<file path="config.mk">
export PLATFORM = asap7
export DESIGN_NAME = chime_sequencer_flat
export DESIGN_NICKNAME = d
export VERILOG_FILES = /design/src/rtl/clock_pkg.sv /design/src/rtl/chime_sequencer_if.sv /design/src/rtl/chime_time_match.sv /design/src/rtl/chime_sequencer.sv /design/src/flat_wrapper.sv
export SDC_FILE = /design/constraint.sdc
export NUM_CORES = 1
export LEC_CHECK = 0
export BUFFER_PORTS_ARGS = -buffer_cell BUFx2_ASAP7_75t_R
export CORE_AREA = 1 1 9 7.6
export CORNER = TC
export DETAILED_ROUTE_END_ITERATION = 8
export DIE_AREA = 0 0 10 8.6
export PLACE_DENSITY = 0.76
export SETUP_SLACK_MARGIN = 10.0
export SLEW_MARGIN = 20
export SYNTH_ARGS = -nofsm -noshare
export SYNTH_HDL_FRONTEND = slang
export SYNTH_SLANG_ARGS = --single-unit
</file>
<file path="constraint.sdc">
# times in ps, capacitances in fF
create_clock -name clk -period 310 [get_ports clk]
set_input_delay 31 -clock clk [delete_from_list [all_inputs] [get_ports clk]]
set_output_delay 31 -clock clk [all_outputs]
set_load 1 [all_outputs]
</file>
<file path="src/rtl/clock_pkg.sv">
// Shared definitions for the digital-clock chime/alarm control path.
package clock_pkg;

  typedef enum logic [1:0] {IDLE, CHIME_LO, CHIME_HI, ALARM} state_t;

  localparam logic [7:0] BCD_59 = 8'h59;
  localparam logic [7:0] BCD_00 = 8'h00;

  function automatic logic bcd_valid(input logic [7:0] v);
    return (v[7:4] <= 4'd9) && (v[3:0] <= 4'd9);
  endfunction

endpackage

</file>
<file path="src/rtl/chime_sequencer_if.sv">
// Time-of-day / alarm inputs and beep-stage control outputs of the chime sequencer.
interface chime_sequencer_if;
  logic       tick_1hz;
  logic [7:0] hh;
  logic [7:0] mm;
  logic [7:0] ss;
  logic       set_mode;
  logic       alarm_en;
  logic [7:0] alarm_hh;
  logic [7:0] alarm_mm;
  logic       alarm_stop;
  logic       beep_rst_n;
  logic       beep_step;
  logic       tone_hi;
  logic       chime_active;
  logic       alarm_active;

  modport master (
    output tick_1hz, hh, mm, ss, set_mode, alarm_en, alarm_hh, alarm_mm, alarm_stop,
    input  beep_rst_n, beep_step, tone_hi, chime_active, alarm_active
  );

  modport slave (
    input  tick_1hz, hh, mm, ss, set_mode, alarm_en, alarm_hh, alarm_mm, alarm_stop,
    output beep_rst_n, beep_step, tone_hi, chime_active, alarm_active
  );
endinterface

</file>
<file path="src/rtl/chime_time_match.sv">
// Combinational time compares; a field with a non-decimal digit never matches.
module chime_time_match
  import clock_pkg::*;
#(
  parameter logic [7:0] CHIME_START = 8'h56
) (
  input  logic [7:0] hh,
  input  logic [7:0] mm,
  input  logic [7:0] ss,
  input  logic       alarm_en,
  input  logic [7:0] alarm_hh,
  input  logic [7:0] alarm_mm,
  output logic       chime_lo_hit,
  output logic       chime_hi_hit,
  output logic       alarm_hit
);

  logic mm_ok;
  logic ss_ok;

  assign mm_ok = bcd_valid(mm);
  assign ss_ok = bcd_valid(ss);

  assign chime_lo_hit = mm_ok && ss_ok && (mm == BCD_59) && (ss == CHIME_START);
  assign chime_hi_hit = (mm == BCD_00) && (ss == BCD_00);
  assign alarm_hit    = alarm_en && bcd_valid(hh) && mm_ok && ss_ok &&
                        bcd_valid(alarm_hh) && bcd_valid(alarm_mm) &&
                        (hh == alarm_hh) && (mm == alarm_mm) && (ss == BCD_00);

endmodule

</file>
<file path="src/rtl/chime_sequencer.sv">
// Decides when the beep-pattern stage runs: hourly chime and timed alarm.
module chime_sequencer
  import clock_pkg::*;
#(
  parameter int unsigned ALARM_SECS  = 30,
  parameter int unsigned HI_SECS     = 1,
  parameter logic [7:0]  CHIME_START = 8'h56
) (
  input logic clk,
  input logic rst,
  chime_sequencer_if.slave bus
);

  localparam logic [7:0] ALARM_LIM = 8'(ALARM_SECS);
  localparam logic [7:0] HI_LIM    = 8'(HI_SECS);

  state_t     state, state_nxt;
  logic [7:0] sec_cnt, sec_nxt, sec_inc;
  logic [2:0] beat_cnt, beat_nxt;
  logic       alarm_pend, pend_nxt;
  logic       hi_reload, reload_nxt;
  logic       tick_q;
  logic       beep_rst_n, rstn_nxt;
  logic       beep_step, step_nxt;
  logic       tone_hi, tone_nxt;
  logic       chime_lo_hit, chime_hi_hit, alarm_hit;

  chime_time_match #(.CHIME_START(CHIME_START)) u_match (
    .hh          (bus.hh),
    .mm          (bus.mm),
    .ss          (bus.ss),
    .alarm_en    (bus.alarm_en),
    .alarm_hh    (bus.alarm_hh),
    .alarm_mm    (bus.alarm_mm),
    .chime_lo_hit(chime_lo_hit),
    .chime_hi_hit(chime_hi_hit),
    .alarm_hit   (alarm_hit)
  );

  assign sec_inc = sec_cnt + 8'd1;

  always_comb begin
    state_nxt  = state;
    sec_nxt    = sec_cnt;
    beat_nxt   = beat_cnt;
    pend_nxt   = alarm_pend;
    reload_nxt = 1'b0;
    step_nxt   = 1'b0;
    rstn_nxt   = beep_rst_n;
    tone_nxt   = tone_hi;
    if (bus.set_mode) begin
      state_nxt = IDLE;
      sec_nxt   = '0;
      beat_nxt  = '0;
      pend_nxt  = 1'b0;
      rstn_nxt  = 1'b0;
      tone_nxt  = 1'b0;
    end else begin
      unique case (state)
        IDLE: begin
          rstn_nxt = 1'b0;
          tone_nxt = 1'b0;
          if (tick_q) begin
            if (chime_hi_hit) begin
              // Top-of-hour entry holds the stage in reset one cycle before stepping.
              state_nxt  = CHIME_HI;
              sec_nxt    = '0;
              reload_nxt = 1'b1;
              tone_nxt   = 1'b1;
              pend_nxt   = alarm_hit;
            end else if (chime_lo_hit) begin
              state_nxt = CHIME_LO;
              beat_nxt  = 3'd1;
              step_nxt  = 1'b1;
              rstn_nxt  = 1'b1;
              pend_nxt  = alarm_hit;
            end else if (alarm_hit) begin
              state_nxt = ALARM;
              sec_nxt   = '0;
              step_nxt  = 1'b1;
              rstn_nxt  = 1'b1;
              tone_nxt  = 1'b1;
            end
          end
        end
        CHIME_LO: begin
          if (tick_q) begin
            pend_nxt = alarm_pend | alarm_hit;
            if (beat_cnt == 3'd4 || chime_hi_hit) begin
              state_nxt  = CHIME_HI;
              sec_nxt    = '0;
              reload_nxt = 1'b1;
              rstn_nxt   = 1'b0;
              tone_nxt   = 1'b1;
            end else begin
              beat_nxt = beat_cnt + 3'd1;
              step_nxt = 1'b1;
            end
          end
        end
        CHIME_HI: begin
          tone_nxt = 1'b1;
          if (hi_reload) begin
            rstn_nxt = 1'b1;
            step_nxt = 1'b1;
          end
          if (tick_q) begin
            pend_nxt = alarm_pend | alarm_hit;
            if (sec_inc == HI_LIM) begin
              sec_nxt = '0;
              if (alarm_pend) begin
                // Deferred alarm runs its full duration after the chime.
                state_nxt = ALARM;
                pend_nxt  = 1'b0;
                step_nxt  = 1'b1;
                rstn_nxt  = 1'b1;
              end else begin
                state_nxt = IDLE;
                rstn_nxt  = 1'b0;
                tone_nxt  = 1'b0;
              end
            end else begin
              sec_nxt = sec_inc;
            end
          end
        end
        ALARM: begin
          rstn_nxt = 1'b1;
          if (bus.alarm_stop || (tick_q && sec_inc == ALARM_LIM)) begin
            state_nxt = IDLE;
            sec_nxt   = '0;
            rstn_nxt  = 1'b0;
            tone_nxt  = 1'b0;
          end else if (tick_q) begin
            sec_nxt  = sec_inc;
            step_nxt = 1'b1;
            tone_nxt = ~tone_hi;
          end
        end
        default: state_nxt = IDLE;
      endcase
      if (bus.alarm_stop) pend_nxt = 1'b0;
    end
  end

  always_ff @(posedge clk) begin
    if (!rst) begin
      state      <= IDLE;
      sec_cnt    <= '0;
      beat_cnt   <= '0;
      alarm_pend <= 1'b0;
      hi_reload  <= 1'b0;
      tick_q     <= 1'b0;
      beep_rst_n <= 1'b0;
      beep_step  <= 1'b0;
      tone_hi    <= 1'b0;
    end else begin
      state      <= state_nxt;
      sec_cnt    <= sec_nxt;
      beat_cnt   <= beat_nxt;
      alarm_pend <= pend_nxt;
      hi_reload  <= reload_nxt;
      tick_q     <= bus.tick_1hz;
      beep_rst_n <= rstn_nxt;
      beep_step  <= step_nxt;
      tone_hi    <= tone_nxt;
    end
  end

  assign bus.beep_rst_n   = beep_rst_n;
  assign bus.beep_step    = beep_step;
  assign bus.tone_hi      = tone_hi;
  assign bus.chime_active = (state == CHIME_LO) || (state == CHIME_HI);
  assign bus.alarm_active = (state == ALARM);

endmodule

</file>
<file path="src/flat_wrapper.sv">
// flat-port wrapper written by rule: the top's interface ports become plain ports
module chime_sequencer_flat import clock_pkg::*;
#(
  parameter int unsigned ALARM_SECS  = 30,
  parameter int unsigned HI_SECS     = 1,
  parameter logic [7:0]  CHIME_START = 8'h56
)
  (clk, rst, bus_tick_1hz, bus_hh, bus_mm, bus_ss, bus_set_mode, bus_alarm_en, bus_alarm_hh, bus_alarm_mm, bus_alarm_stop, bus_beep_rst_n, bus_beep_step, bus_tone_hi, bus_chime_active, bus_alarm_active);
  chime_sequencer_if bus_i ();
  input logic clk;
  input logic rst;
  input wire logic [$bits(bus_i.tick_1hz)-1:0] bus_tick_1hz;
  input wire logic [$bits(bus_i.hh)-1:0] bus_hh;
  input wire logic [$bits(bus_i.mm)-1:0] bus_mm;
  input wire logic [$bits(bus_i.ss)-1:0] bus_ss;
  input wire logic [$bits(bus_i.set_mode)-1:0] bus_set_mode;
  input wire logic [$bits(bus_i.alarm_en)-1:0] bus_alarm_en;
  input wire logic [$bits(bus_i.alarm_hh)-1:0] bus_alarm_hh;
  input wire logic [$bits(bus_i.alarm_mm)-1:0] bus_alarm_mm;
  input wire logic [$bits(bus_i.alarm_stop)-1:0] bus_alarm_stop;
  output wire logic [$bits(bus_i.beep_rst_n)-1:0] bus_beep_rst_n;
  output wire logic [$bits(bus_i.beep_step)-1:0] bus_beep_step;
  output wire logic [$bits(bus_i.tone_hi)-1:0] bus_tone_hi;
  output wire logic [$bits(bus_i.chime_active)-1:0] bus_chime_active;
  output wire logic [$bits(bus_i.alarm_active)-1:0] bus_alarm_active;
  assign bus_i.tick_1hz = bus_tick_1hz;
  assign bus_i.hh = bus_hh;
  assign bus_i.mm = bus_mm;
  assign bus_i.ss = bus_ss;
  assign bus_i.set_mode = bus_set_mode;
  assign bus_i.alarm_en = bus_alarm_en;
  assign bus_i.alarm_hh = bus_alarm_hh;
  assign bus_i.alarm_mm = bus_alarm_mm;
  assign bus_i.alarm_stop = bus_alarm_stop;
  assign bus_beep_rst_n = bus_i.beep_rst_n;
  assign bus_beep_step = bus_i.beep_step;
  assign bus_tone_hi = bus_i.tone_hi;
  assign bus_chime_active = bus_i.chime_active;
  assign bus_alarm_active = bus_i.alarm_active;
  chime_sequencer #(.ALARM_SECS(ALARM_SECS), .HI_SECS(HI_SECS), .CHIME_START(CHIME_START)) u_core (.clk(clk), .rst(rst), .bus(bus_i));
endmodule
</file>
## Word-level counts from Yosys, hierarchy flattened

Cells that the tools add are included.

- Equal/unequal tests: 24
- Multiplexer cells: 72
- $lt $le $gt $ge: 10
- Bitwise logic cells: 3
- Add/sub/neg operators: 2
- Reductions and logical operators: 34

Operator list:

| kind | count |
|---|---|
| 2-to-1 mux 8 bit | 10 |
| less-or-equal comparator 4 bit, second input constant | 10 |
| 2-to-1 mux 1 bit | 39 |
| one-hot mux 8 bit (4 select lines) | 1 |
| 2-to-1 mux 2 bit | 10 |
| logical AND 1 bit | 18 |
| == test 8 x 7 -> 1 bit, second input constant | 2 |
| == test 8 bit | 2 |
| logical NOT 8 bit | 2 |
| 2-to-1 mux 3 bit | 5 |
| inequality test 2 x 1 -> 1 bit, second input constant | 7 |
| AND reduction 7 bit | 2 |
| one-hot mux 1 bit (4 select lines) | 3 |
| inequality test 3 x 1 -> 1 bit, second input constant | 3 |
| adder 8 x 1 -> 8 bit, second input constant | 1 |
| == test 8 x 1 -> 1 bit, second input constant | 1 |
| == test 8 x 5 -> 1 bit, second input constant | 1 |
| one-hot mux 2 bit (4 select lines) | 1 |
| one-hot mux 3 bit (2 select lines) | 1 |
| AND reduction 6 bit | 1 |
| AND reduction 5 bit | 1 |
| == test 2 bit, second input constant | 2 |
| inequality test 2 bit, second input constant | 2 |
| inequality test 4 x 1 -> 1 bit, second input constant | 1 |
| 16 further kinds | 19 |

- Bits in registers: 19
- Logic and storage cells: 154
- Input bits: 46

## Logic depth before layout (Yosys ltp)

Gate-level depths: netlist of run 1.

- Depth after elaboration: 15
- Gate-level depth with buffers: 9
- Mapped depth without buffers: 8

## Modules after synthesis

A second synthesis of run 1 with hierarchy kept.

- Cells, all modules: 219
- Area total of the unflattened synthesis: 25.938 µm²

Modules (own cells, without submodules):

| module | area each (µm²) | sequential area each (µm²) | cells an instance | instances |
|---|---|---|---|---|
| chime_sequencer | 20.193 | 5.540 | 167 | 1 |
| chime_time_match | 5.745 | 0.000 | 52 | 1 |

## Least setup slack after synthesis of run 1

Ideal clock, no wire load.

- Path kind: in2reg
- From: input port bus_ss[4]
- To: register u_core.sec_cnt[5]
- Stages: 8
- Data required time: 288.7 ps
- Arrival time: 295.7 ps
- Path buffers: 1
- Library setup time: 21.3 ps
- Slack: -7.0 ps
- Cell sequence: OR4x1 -> OR2x2 -> OR4x1 -> OR4x2 -> AO21x1 -> BUFx6f -> OR5x1 -> OAI21x1

- Word-level cells in the longest chain between the ends: 10
- Elaborated cells on any way between the ends: 22
- Those cells by class: order compare (1); eq/ne (4); mux (3); reduce/logical (14)

RTL lines:

| what | RTL line | RTL |
|---|---|---|
| start, declared | flat_wrapper.sv:15 | `input wire logic [$bits(bus_i.ss)-1:0] bus_ss;` |
| less-or-equal comparator 4 bit | clock_pkg.sv:10 | `return (v[7:4] <= 4'd9) && (v[3:0] <= 4'd9);` |
| logical AND 1 bit | clock_pkg.sv:10 |  |
| logical AND 1 bit (2 in series) | chime_time_match.sv:26 | `assign alarm_hit = alarm_en && bcd_valid(hh) && mm_ok && ss_ok &&` |
| logical AND 1 bit (2 in series) | chime_time_match.sv:27 | `bcd_valid(alarm_hh) && bcd_valid(alarm_mm) &&` |
| logical AND 1 bit (2 in series) | chime_time_match.sv:28 | `(hh == alarm_hh) && (mm == alarm_mm) && (ss == BCD_00);` |
| inequality test 3 x 1 -> 1 bit (no line) | n/a |  |
| AND reduction 7 bit (no line) | n/a |  |
| end signal, assigned | chime_sequencer.sv:159 | `sec_cnt <= sec_nxt;` |
| end, declared | chime_sequencer.sv:18 | `logic [7:0] sec_cnt, sec_nxt, sec_inc;` |

Several ways; a longest one is shown, not always the timed one. The select of a mux whose other input is x is not followed.
A chain may end at the register's enable or synchronous reset.

## Final worst setup path of run 1

- From: register u_core.state[0]
- To: register u_core.beat_cnt[2]

- Word-level cells in the longest chain between the ends: 3
- Elaborated cells on any way between the ends: 10
- Those cells by class: eq/ne (6); mux (1); reduce/logical (3)

RTL lines:

| what | RTL line | RTL |
|---|---|---|
| start, declared | chime_sequencer.sv:17 | `state_t state, state_nxt;` |
| start signal, assigned | chime_sequencer.sv:158 | `state <= state_nxt;` |
| == test 2 x 1 -> 1 bit / logical NOT 2 bit (equally long branches) | chime_sequencer.sv:59 | `unique case (state)` |
| inequality test 2 x 1 -> 1 bit (no line), or another cell as far along | n/a |  |
| AND reduction 6 bit (no line) | n/a |  |
| end signal, assigned | chime_sequencer.sv:160 | `beat_cnt <= beat_nxt;` |
| end, declared | chime_sequencer.sv:19 | `logic [2:0] beat_cnt, beat_nxt;` |

Several ways; a longest one is shown, not always the timed one.

==> impl_metrics.json, run 1 <==
{
  "yosys.area.top_type_share_pct": 22.9,
  "wl_per_cell_um": 1.60,
  "grt_start_max_net_pins": 19,
  "synth-seq-area-share_pct": 22.9,
  "synth_most_common_cell": "INVx1",
  "hold_end": "u_core.tick_q$_SDFF_PN0_",
  "postSynthRegisterBits": 19,
  "place.gp.congestion": 0.546,
  "crit_path_max_incr_delay_ps": 75,
  "drc": 0,
  "share_clk_of_total_power_pct": 24.8,
  "crit_slowest_cell": "DFFHQNx2",
  "outcome": "finished, final reports clean",
  "p_int_mw": 0.107,
  "fp.coreArea_um2": 51.4,
  "synthesis.nets": 257,
  "rsz0062_at_grt": "true",
  "synthDistinctLibCells": 31,
  "synth.largest_area_cell": "DFFHQNx1",
  "static-leakage-power_nw": 32.0,
  "fillerInstances": 275,
  "cts.sinks": 19,
  "peakVddDrop_uv": 1370,
  "synth_comb_area_leader": "compound AO/OA/AOI/OAI gates",
  "routed-wl-m3_um": 256,
  "final_layout_size_suffix_gt1_share_pct": 49.5,
  "route.final.wire_length_um": 547,
  "fp-row-count": 24,
  "m2_length_um": 200,
  "post_synth_xor_area_fraction_pct": 8.69,
  "final-hold-violation-count": 0,
  "async_reset_ff_share_pct": 0,
  "first_pass_iters": 3,
  "timing.final.ws_setup_ps": 17.3,
  "ys.flop_type": "DFFHQNx1",
  "die_x_um": 10,
  "tritoncts": "built",
  "top_register": "u_core.sec_cnt",
  "vias_per_cell": 6.65,
  "totalNegativeSetupSlack_ps": 0,
  "clockBufferDepth": 2,
  "post_dp_cell_area_um2": 31.1,
  "layout.cell_area.non_filler_um2": 32.0,
  "holdCritPathClass": "input pin to flop",
  "worst_ep_required_time_ps": 343,
  "floorplan.die.height_um": 8.60,
  "design.portCount": 51,
  "fraction_of_power_spent_switching_nets_pct": 25.3,
  "die_area_um2": 86.0,
  "diodes": 0,
  "slew-limit-headroom_pct": 77.1,
  "global_route.usage.total_pct": 8.07,
  "cp_cell_sequence": "INVx3 > NAND2x1 > AOI211x1 > BUFx3 > INVx1 > OR4x1 > OR4x1 > AOI21x1",
  "max_cap_viol_count": 0,
  "worstHoldPathCells": 2,
  "worst_path_dominant_cell_family": "simple AND/OR/NAND/NOR gates",
  "power.share.sequential_pct": 50.6,
  "floorplan.initialDensity_pct": 47.0,
  "critical_path_peak_fanout": 5,
  "htreeDepth": 1,
  "largest_reg_flops": 8,
  "final_net_count": 340,
  "synth-adder-area-share_pct": 0,
  "clkLatencyLatePin_ps": 47,
  "via_count": 2269,
  "timing.reg2reg.setup_slack_ps": 17,
  "grt_overflow_total": 0,
  "post-route-min-period_ps": 293,
  "report.final.slew_viol_count": 0,
  "initialDrtViolationCount": 28,
  "part_of_the_power_in_combinational_logic_pct": 24.7,
  "ys_warn_count": 1,
  "number_of_global_route_vias_before_repair": 2151,
  "post_synth_main_area_contributors": "DFFHQNx1, XOR2x2, OA21x2, AO21x1, NAND2x1",
  "netlist_instances": 211,
  "synth_simple_gate_area_share_pct": 30.4,
  "worst-path-buf-inv": 3,
  "final.setup_skew_ps": 5.22,
  "m4_wirelength_um": 75,
  "drtAntennaViolNets": 0,
  "syn-mean-instance-area_um2": 0.114,
  "reg.largest.list": "u_core.sec_cnt x8, u_core.beat_cnt x3, u_core.state x2",
  "worst_setup_path_end_kind": "flop",
  "timing.critical_path.from_type": "flop",
  "synth.cell_area_um2": 24.2,
  "grt_first_pass_wirelength_um": 930,
  "synth-compound-area-share_pct": 31.1,
  "r2r_end": "u_core.beat_cnt[2]$_SDFFE_PP0P_",
  "synth_commonest_cells": "INVx1, DFFHQNx1, AO21x1",
  "power_switching_mw": 0.0361,
  "clkSlewWorstSetupHoldPaths_ps": 34,
  "max_freq_mhz": 3420,
  "clock_tree.root_cell": "BUFx2",
  "crit_type": "flop to flop",
  "final.period_utilization_pct": 94.4,
  "numCtsBuffers": 3,
  "crit_arrival_ps": 326,
  "port_buffers": 50,
  "hpwlAfterDp_um": 473,
  "finalSetupViolations": 0,
  "worstRegToRegCells": 8,
  "cp_common_cell": "OR4x1",
  "timing.rr.start": "u_core.state[0]$_SDFFE_PP0P_",
  "worst_pin_slew_ps": 73.3,
  "area_delta_synth_final_pct": 32.6,
  "hold_path_start": "rst",
  "cellPowerDensity_nw_per_um2": 4450,
  "dpl_worst_slack_ps": -18.8
}
[worst reg2reg max path, stage delays in order (launching register included)]
cell and delay (ps):
DFFHQNx2 75, INVx3 20, NAND2x1 19, AOI211x1 23, BUFx3 27, INVx1 14
OR4x1 46, OR4x1 43, AOI21x1 13
[stage by stage]
step | utilization, % | power [mW] | hold WS (ps) | std cells
floorplan | - | 0.0925 | 37.0 | 211
global placement | 60.5 | 0.110 | 53.7 | 331
detailed placement | 60.5 | 0.110 | 54.1 | 331
CTS | 61.5 | 0.143 | 3.04 | 337
global route | 62.3 | 0.146 | 1.47 | 341
finish | 62.3 | 0.143 | 3.40 | 341
[layout by cell type, fill, tap and decap left out, types with 2 or more instances in the layout]
master	synthesis	final
DFFHQNx1	19	18
OR4x1	12	12
OA211x2	7	7
OR5x1	3	3
AND3x1	5	5
BUFx2	4	55
AOI21x1	7	7
BUFx3	0	32
NAND2x1	15	14
INVx1	28	27
XOR2x2	11	11
AND5x1	2	2
OA21x2	16	16
AND2x2	7	7
AO21x1	18	18
AO221x1	3	3
OR2x2	10	10
AO22x1	2	2
OR3x1	8	8
NOR2x1	8	8
AO32x1	6	6
AND4x1	6	6
OAI21x1	5	5
[power by group through the flow]
| stage | logic (mW) | registers (mW) | clock network (mW) |
|---|---|---|---|
| 2_1_floorplan | 0.0171 | 0.0754 | 0 |
| 3_3_place_gp | 0.0343 | 0.0754 | 0 |
| 3_5_place_dp | 0.0348 | 0.0754 | 0 |
| 4_1_cts | 0.0351 | 0.0721 | 0.0355 |
| 5_1_grt | 0.0366 | 0.0721 | 0.0376 |
| 6_report | 0.0352 | 0.0721 | 0.0353 |
[area by class of cell]
cell class              count  area [um2]  share of cell area [%]
clock buffers               4       0.292                   0.910
repair buffers             83        6.52                    20.3
inverters                  28        1.25                    3.91
well taps                  48        1.40                    4.37
multi-input cells         159        17.0                    53.1
flip-flops and latches     19        5.55                    17.3
[metal layers]
metal | global-route usage, % | share of wire [%]
M7 | 0 | 0
M6 | 0 | 0
M5 | 1.90 | 2.7
M4 | 4.07 | 14
M3 | 15.4 | 47
M2 | 17.7 | 37
[worst max path at each step]
stage | cells after the start | end | slack (ps) | from
6_report | 8 | u_core.beat_cnt[2]$_SDFFE_PP0P_ | 17 | u_core.state[0]$_SDFFE_PP0P_
5_1_grt | 8 | u_core.beat_cnt[2]$_SDFFE_PP0P_ | 9 | u_core.state[0]$_SDFFE_PP0P_
4_1_cts | 8 | u_core.beat_cnt[2]$_SDFFE_PP0P_ | 16 | u_core.state[0]$_SDFFE_PP0P_
3_5_place_dp | 9 | u_core.sec_cnt[4]$_SDFFE_PP0P_ | -19 | bus_hh[5]
3_3_place_gp | 9 | u_core.sec_cnt[4]$_SDFFE_PP0P_ | -15 | bus_alarm_hh[5]
2_1_floorplan | 8 | u_core.sec_cnt[5]$_SDFFE_PP0P_ | -2 | bus_ss[4]
[cell families (layout without fill, tap and decap cells)]
| kind of cell | after synthesis | in the layout |
|---|---|---|
| AND/OR/NAND/NOR | 78 | 78 |
| flip-flops | 19 | 19 |
| buffers and inverters | 33 | 115 |
| AO/OA/AOI/OAI | 68 | 68 |
| XOR/XNOR | 13 | 13 |
[what timing repair did]
item	in CTS	in global routing
pin swaps	0	1
hold buffers	1	0
endpoints found under the hold margin	1	0
setup buffers	1	4
setup endpoints to repair	1	3
resized for setup	1	2
(Power assumes the default switching activity.)
==> run 2, diff against run 1 <==
- CELL_PAD_IN_SITES_DETAIL_PLACEMENT: not set -> 0
- CELL_PAD_IN_SITES_GLOBAL_PLACEMENT: not set -> 1
- CORE_AREA: 1 1 9 7.6 -> 1 1 10.2 8.6
- DIE_AREA: 0 0 10 8.6 -> 0 0 11.2 9.6
==> run 2 against run 1 <==
Compared with the run above: total power grew 8.5%; clock power up 34%; cell area grew 1.3%; largest power group unchanged; worst hold slack better by 8.6 ps; setup slack improved by 0.39 ps; critical path depth shrank 1; clock skew is 0.28 ps lower; fmax rose by 0.13%; critical path type unchanged; highest routed layer unchanged; first-iteration DRC count is 39% higher.
==> impl_metrics.json, run 2 (synthesis gave the netlist of run 1 again) <==
{
  "outcome": "finished, final reports clean",
  "hold_slack_ps": 12.0,
  "floorplan.die.height_um": 9.60,
  "number_of_global_route_vias_before_repair": 2113,
  "dpl_worst_slack_ps": -7.83,
  "tritoncts": "built",
  "final_layout_size_suffix_gt1_share_pct": 49.1,
  "area_delta_synth_final_pct": 34.3,
  "largest_reg_flops": 8,
  "floorplan.initialDensity_pct": 36.3,
  "vias_per_cell": 6.66,
  "numCtsBuffers": 3,
  "worst_pin_slew_ps": 66.0,
  "max_freq_mhz": 3420,
  "final-hold-violation-count": 0,
  "hold_end": "u_core.tick_q$_SDFF_PN0_",
  "wl_per_cell_um": 1.71,
  "clkSlewWorstSetupHoldPaths_ps": 37,
  "clock_tree.root_cell": "BUFx2",
  "worst_ep_required_time_ps": 346,
  "first_pass_iters": 4,
  "global_route.usage.total_pct": 6.83,
  "timing.critical_path.from_type": "flop",
  "cp_cell_sequence": "XNOR2x2 > OR4x1 > AO32x1 > OR3x1 > AO31x2 > AOI21x1 > OA21x2",
  "most-common-layout-cells": "BUFx2, BUFx3, INVx1",
  "crit_arrival_ps": 328,
  "r2r_end": "u_core.state[0]$_SDFFE_PP0P_",
  "slew-limit-headroom_pct": 79.4,
  "hold_path_start": "bus_tick_1hz",
  "htreeDepth": 1,
  "totalNegativeSetupSlack_ps": 0,
  "fillerInstances": 371,
  "finalSetupViolations": 0,
  "critical_path_peak_fanout": 3,
  "grt_first_pass_wirelength_um": 947,
  "timing.reg2reg.setup_slack_ps": 18,
  "die_area_um2": 108,
  "timing.final.ws_setup_ps": 17.6,
  "final_net_count": 340,
  "reg.largest.list": "u_core.sec_cnt x8, u_core.beat_cnt x3, u_core.state x2",
  "final.setup_skew_ps": 4.94,
  "fin_total_pwr_mw": 0.155,
  "final_cell_count_no_fill": 347,
  "drc": 0,
  "peakVddDrop_uv": 1310,
  "layout.cells.most_common": "BUFx2",
  "holdCritPathClass": "input pin to flop",
  "grt_start_max_net_pins": 19,
  "critical_path.startpoint": "u_core.sec_cnt[4]$_SDFFE_PP0P_",
  "route.final.wire_length_um": 594,
  "grt_overflow_total": 0,
  "drtAntennaViolNets": 0,
  "final.period_utilization_pct": 94.3,
  "worst_setup_path_end_kind": "flop",
  "clkLatencyLatePin_ps": 48,
  "report.final.slew_viol_count": 0,
  "worstHoldPathCells": 3,
  "cellPowerDensity_nw_per_um2": 4770,
  "worstRegToRegCells": 7,
  "via_count": 2310,
  "port_buffers": 50,
  "fp.coreArea_um2": 66.5,
  "rsz0062_at_grt": "true",
  "static-leakage-power_nw": 32.6,
  "initialDrtViolationCount": 39,
  "max_cap_viol_count": 0,
  "top_register": "u_core.sec_cnt",
  "clockBufferDepth": 2,
  "hpwlAfterDp_um": 510,
  "crit_path_max_incr_delay_ps": 69,
  "place_inst": 339,
  "post_dp_cell_area_um2": 31.7,
  "layout.cell_area.non_filler_um2": 32.4,
  "crit_slowest_cell": "DFFHQNx1",
  "diodes": 0,
  "timing.rr.start": "u_core.sec_cnt[4]$_SDFFE_PP0P_",
  "fp-row-count": 27,
  "die_x_um": 11.2,
  "post-route-min-period_ps": 292,
  "design.portCount": 51,
  "crit_type": "flop to flop",
  "cts.sinks": 19,
  "fin_util_pct": 48.8,
  "multi_input_area_um2": 17.0,
  "seq_area_um2": 5.55,
  "place.gp.congestion": 0.557
}
run 2: worst max path at each step:
stage | end | slack [ps] | depth (start not counted)
2_1_floorplan | u_core.sec_cnt[5]$_SDFFE_PP0P_ | -2 | 8
3_3_place_gp | u_core.sec_cnt[2]$_SDFFE_PP0P_ | -5 | 9
3_5_place_dp | u_core.sec_cnt[1]$_SDFFE_PP0P_ | -8 | 9
4_1_cts | u_core.beat_cnt[2]$_SDFFE_PP0P_ | 11 | 8
5_1_grt | u_core.beat_cnt[2]$_SDFFE_PP0P_ | 9 | 8
6_report | u_core.state[0]$_SDFFE_PP0P_ | 18 | 7
run 2: timing repair:
item                       4_1_cts  5_1_grt
hold buffers                     1        1
setup buffers                    0        2
setup endpoints to repair        0        5
hold endpoints to repair         1        1
gates resized for setup          0        2
run 2: layout make-up:
type | count | area share, %
clock buffers | 4 | 1.30
inverters | 28 | 3.87
multi-input cells | 159 | 52.3
flip-flops and latches | 19 | 17.1
well taps | 54 | 4.85
repair buffers | 83 | 20.6
run 2: power breakdown:
part           total [mW]  internal, mW  switching (mW)  leakage, nW
clock              0.0473        0.0235          0.0238        0.512
sequential         0.0721        0.0720        0.000141         4.21
combinational      0.0354        0.0215          0.0139         27.9
run 2: critical path, delay by kind of cell (launching register included):
family / cells / cell delay, ps
xor gates and xnor gates: 1 / 40
and+or+nand+nor: 2 / 72
DFF: 1 / 69
AOI/OAI and AO/OA: 4 / 98
run 2: per-layer routing:
metal,wire (um),vias up,global-route usage [%],part of all wire [%]
M1,-,927,-,-
M2,258,1204,16.8,43
M3,243,123,11.5,41
M4,44,56,2.61,7.4
M5,47,0,2.59,7.9
M6,0,0,0,0
M7,0,-,0,0
==> run 3, diff against run 2 <==
- CORE_AREA: 1 1 10.2 8.6 -> 1 1 10.4 8.8
- DIE_AREA: 0 0 11.2 9.6 -> 0 0 11.4 9.8
- PLACE_DENSITY: 0.76 -> 0.73
==> run 3 against run 2 <==
Compared with the run above: sequential power barely moved; clock skew fell by 1.3 ps; non-clock buffer count fell by 2; largest cell class unchanged; critical path type unchanged; routed wire length fell by 3.2%; sequential share of layout area rose by 0.087 points; fmax rose by 0.63%.
==> impl_metrics.json, run 3 (synthesis gave the netlist of run 1 again) <==
{
  "post-route-min-period_ps": 291,
  "hpwlAfterDp_um": 491,
  "timing.critical_path.from_type": "flop",
  "cts.sinks": 19,
  "outcome": "finished, final reports clean",
  "design.portCount": 51,
  "cellPowerDensity_nw_per_um2": 4800,
  "finalSetupViolations": 0,
  "report.final.slew_viol_count": 0,
  "layout.cells.most_common": "BUFx2",
  "grt_overflow_total": 0,
  "worst_setup_path_end_kind": "flop",
  "share_clk_of_total_power_pct": 30.6,
  "vias_per_cell": 6.54,
  "wl_per_cell_um": 1.66,
  "critical_path_peak_fanout": 4,
  "tritoncts": "built",
  "most-common-layout-cells": "BUFx2, BUFx3, INVx1",
  "fin_total_pwr_mw": 0.155,
  "crit_type": "flop to flop",
  "grt_first_pass_wirelength_um": 933,
  "drc": 0,
  "static-leakage-power_nw": 31.8,
  "final_cell_count_no_fill": 347,
  "clkLatencyLatePin_ps": 47,
  "clock_tree.root_cell": "BUFx2",
  "route.final.wire_length_um": 575,
  "slew-limit-headroom_pct": 78.2,
  "worst_ep_required_time_ps": 347,
  "top_register": "u_core.sec_cnt",
  "die_area_um2": 112,
  "p_int_mw": 0.117,
  "initialDrtViolationCount": 38,
  "power_switching_mw": 0.0375,
  "final.setup_skew_ps": 3.61,
  "htreeDepth": 1,
  "place.gp.congestion": 0.537,
  "fraction_of_power_spent_switching_nets_pct": 24.3,
  "fin_util_pct": 45.6,
  "final_layout_size_suffix_gt1_share_pct": 48.8,
  "final-hold-violation-count": 0,
  "first_pass_iters": 2,
  "grt_start_max_net_pins": 19,
  "layout.cell_area.non_filler_um2": 32.2,
  "hold_slack_ps": 13.8,
  "part_of_the_power_in_combinational_logic_pct": 22.7,
  "place_inst": 338,
  "largest_reg_flops": 8,
  "final_net_count": 338,
  "reg.largest.list": "u_core.sec_cnt x8, u_core.beat_cnt x3, u_core.state x2",
  "max_freq_mhz": 3440,
  "global_route.usage.total_pct": 6.31,
  "final.period_utilization_pct": 93.7,
  "diodes": 0,
  "power.share.sequential_pct": 46.7,
  "via_count": 2270,
  "clockBufferDepth": 2,
  "dpl_worst_slack_ps": -9.60,
  "floorplan.initialDensity_pct": 34.2,
  "number_of_global_route_vias_before_repair": 2175,
  "fp-row-count": 28,
  "timing.final.ws_setup_ps": 19.5,
  "peakVddDrop_uv": 1710,
  "post_dp_cell_area_um2": 31.3,
  "worst_pin_slew_ps": 69.8,
  "numCtsBuffers": 3,
  "clkSlewWorstSetupHoldPaths_ps": 35,
  "floorplan.die.height_um": 9.80,
  "port_buffers": 50,
  "area_delta_synth_final_pct": 33.3,
  "rsz0062_at_grt": "false",
  "max_cap_viol_count": 0,
  "crit_arrival_ps": 327,
  "holdCritPathClass": "input pin to flop",
  "totalNegativeSetupSlack_ps": 0,
  "die_x_um": 11.4,
  "drtAntennaViolNets": 0,
  "fp.coreArea_um2": 70.6
}
==> run 3: cell count changes in the layout (fill, tap and decap cells not counted) <==
cell,delta
INVx1,-1
BUFx6f,-2
INVx3,-1
DFFHQNx2,-1
INVx2,+2
DFFHQNx1,+1
==> run 3: cell type report <==
| cell class | count | area, um2 |
|---|---|---|
| tap | 56 | 1.63 |
| multi-input combinational | 159 | 17.0 |
| fill | 363 | 38.4 |
| inverter | 28 | 1.25 |
| timing repair buffer | 81 | 6.39 |
| clock buffer | 4 | 0.423 |
| sequential | 19 | 5.54 |
==> run 3: critical path, stage by stage, from the launching register on <==
cell and delay, ps:
DFFHQNx1 68, OR4x1 42, OR4x1 41, AO32x1 36, OR3x1 32, AO31x2 26, AOI21x1 14, OA21x2 21
==> run 3: power groups by stage <==
| stage | registers, mW | logic (mW) | clock network (mW) |
|---|---|---|---|
| 2_1_floorplan | 0.0754 | 0.0171 | 0 |
| 3_3_place_gp | 0.0754 | 0.0347 | 0 |
| 3_5_place_dp | 0.0754 | 0.0347 | 0 |
| 4_1_cts | 0.0721 | 0.0350 | 0.0482 |
| 5_1_grt | 0.0721 | 0.0368 | 0.0504 |
| 6_report | 0.0721 | 0.0351 | 0.0473 |
==> run 3: repair_timing <==
item	4_1_cts	5_1_grt
pin swaps	0	2
hold endpoints to repair	1	1
hold buffers	1	1
setup endpoints to repair	1	4
resized for setup	0	1
setup buffers	1	2
==> run 3: final timing paths <==
| check | from | to | slack (ps) | cells past startpoint |
|---|---|---|---|---|
| max reg2reg | u_core.sec_cnt[2]$_SDFFE_PP0P_ | u_core.state[1]$_SDFFE_PP0P_ | 19 | 7 |
| min reg2reg | u_core.sec_cnt[5]$_SDFFE_PP0P_ | u_core.sec_cnt[5]$_SDFFE_PP0P_ | 64 | 1 |
| max | u_core.sec_cnt[2]$_SDFFE_PP0P_ | u_core.state[1]$_SDFFE_PP0P_ | 19 | 7 |
| min | bus_tick_1hz | u_core.tick_q$_SDFF_PN0_ | 14 | 3 |
==> run 3: layer usage <==
metal	up-vias	wire length [um]	track usage, %
M7	-	0	0
M6	0	0	0
M5	0	43	2.96
M4	42	51	2.36
M3	137	225	10.4
M2	1168	254	15.3
M1	923	-	-
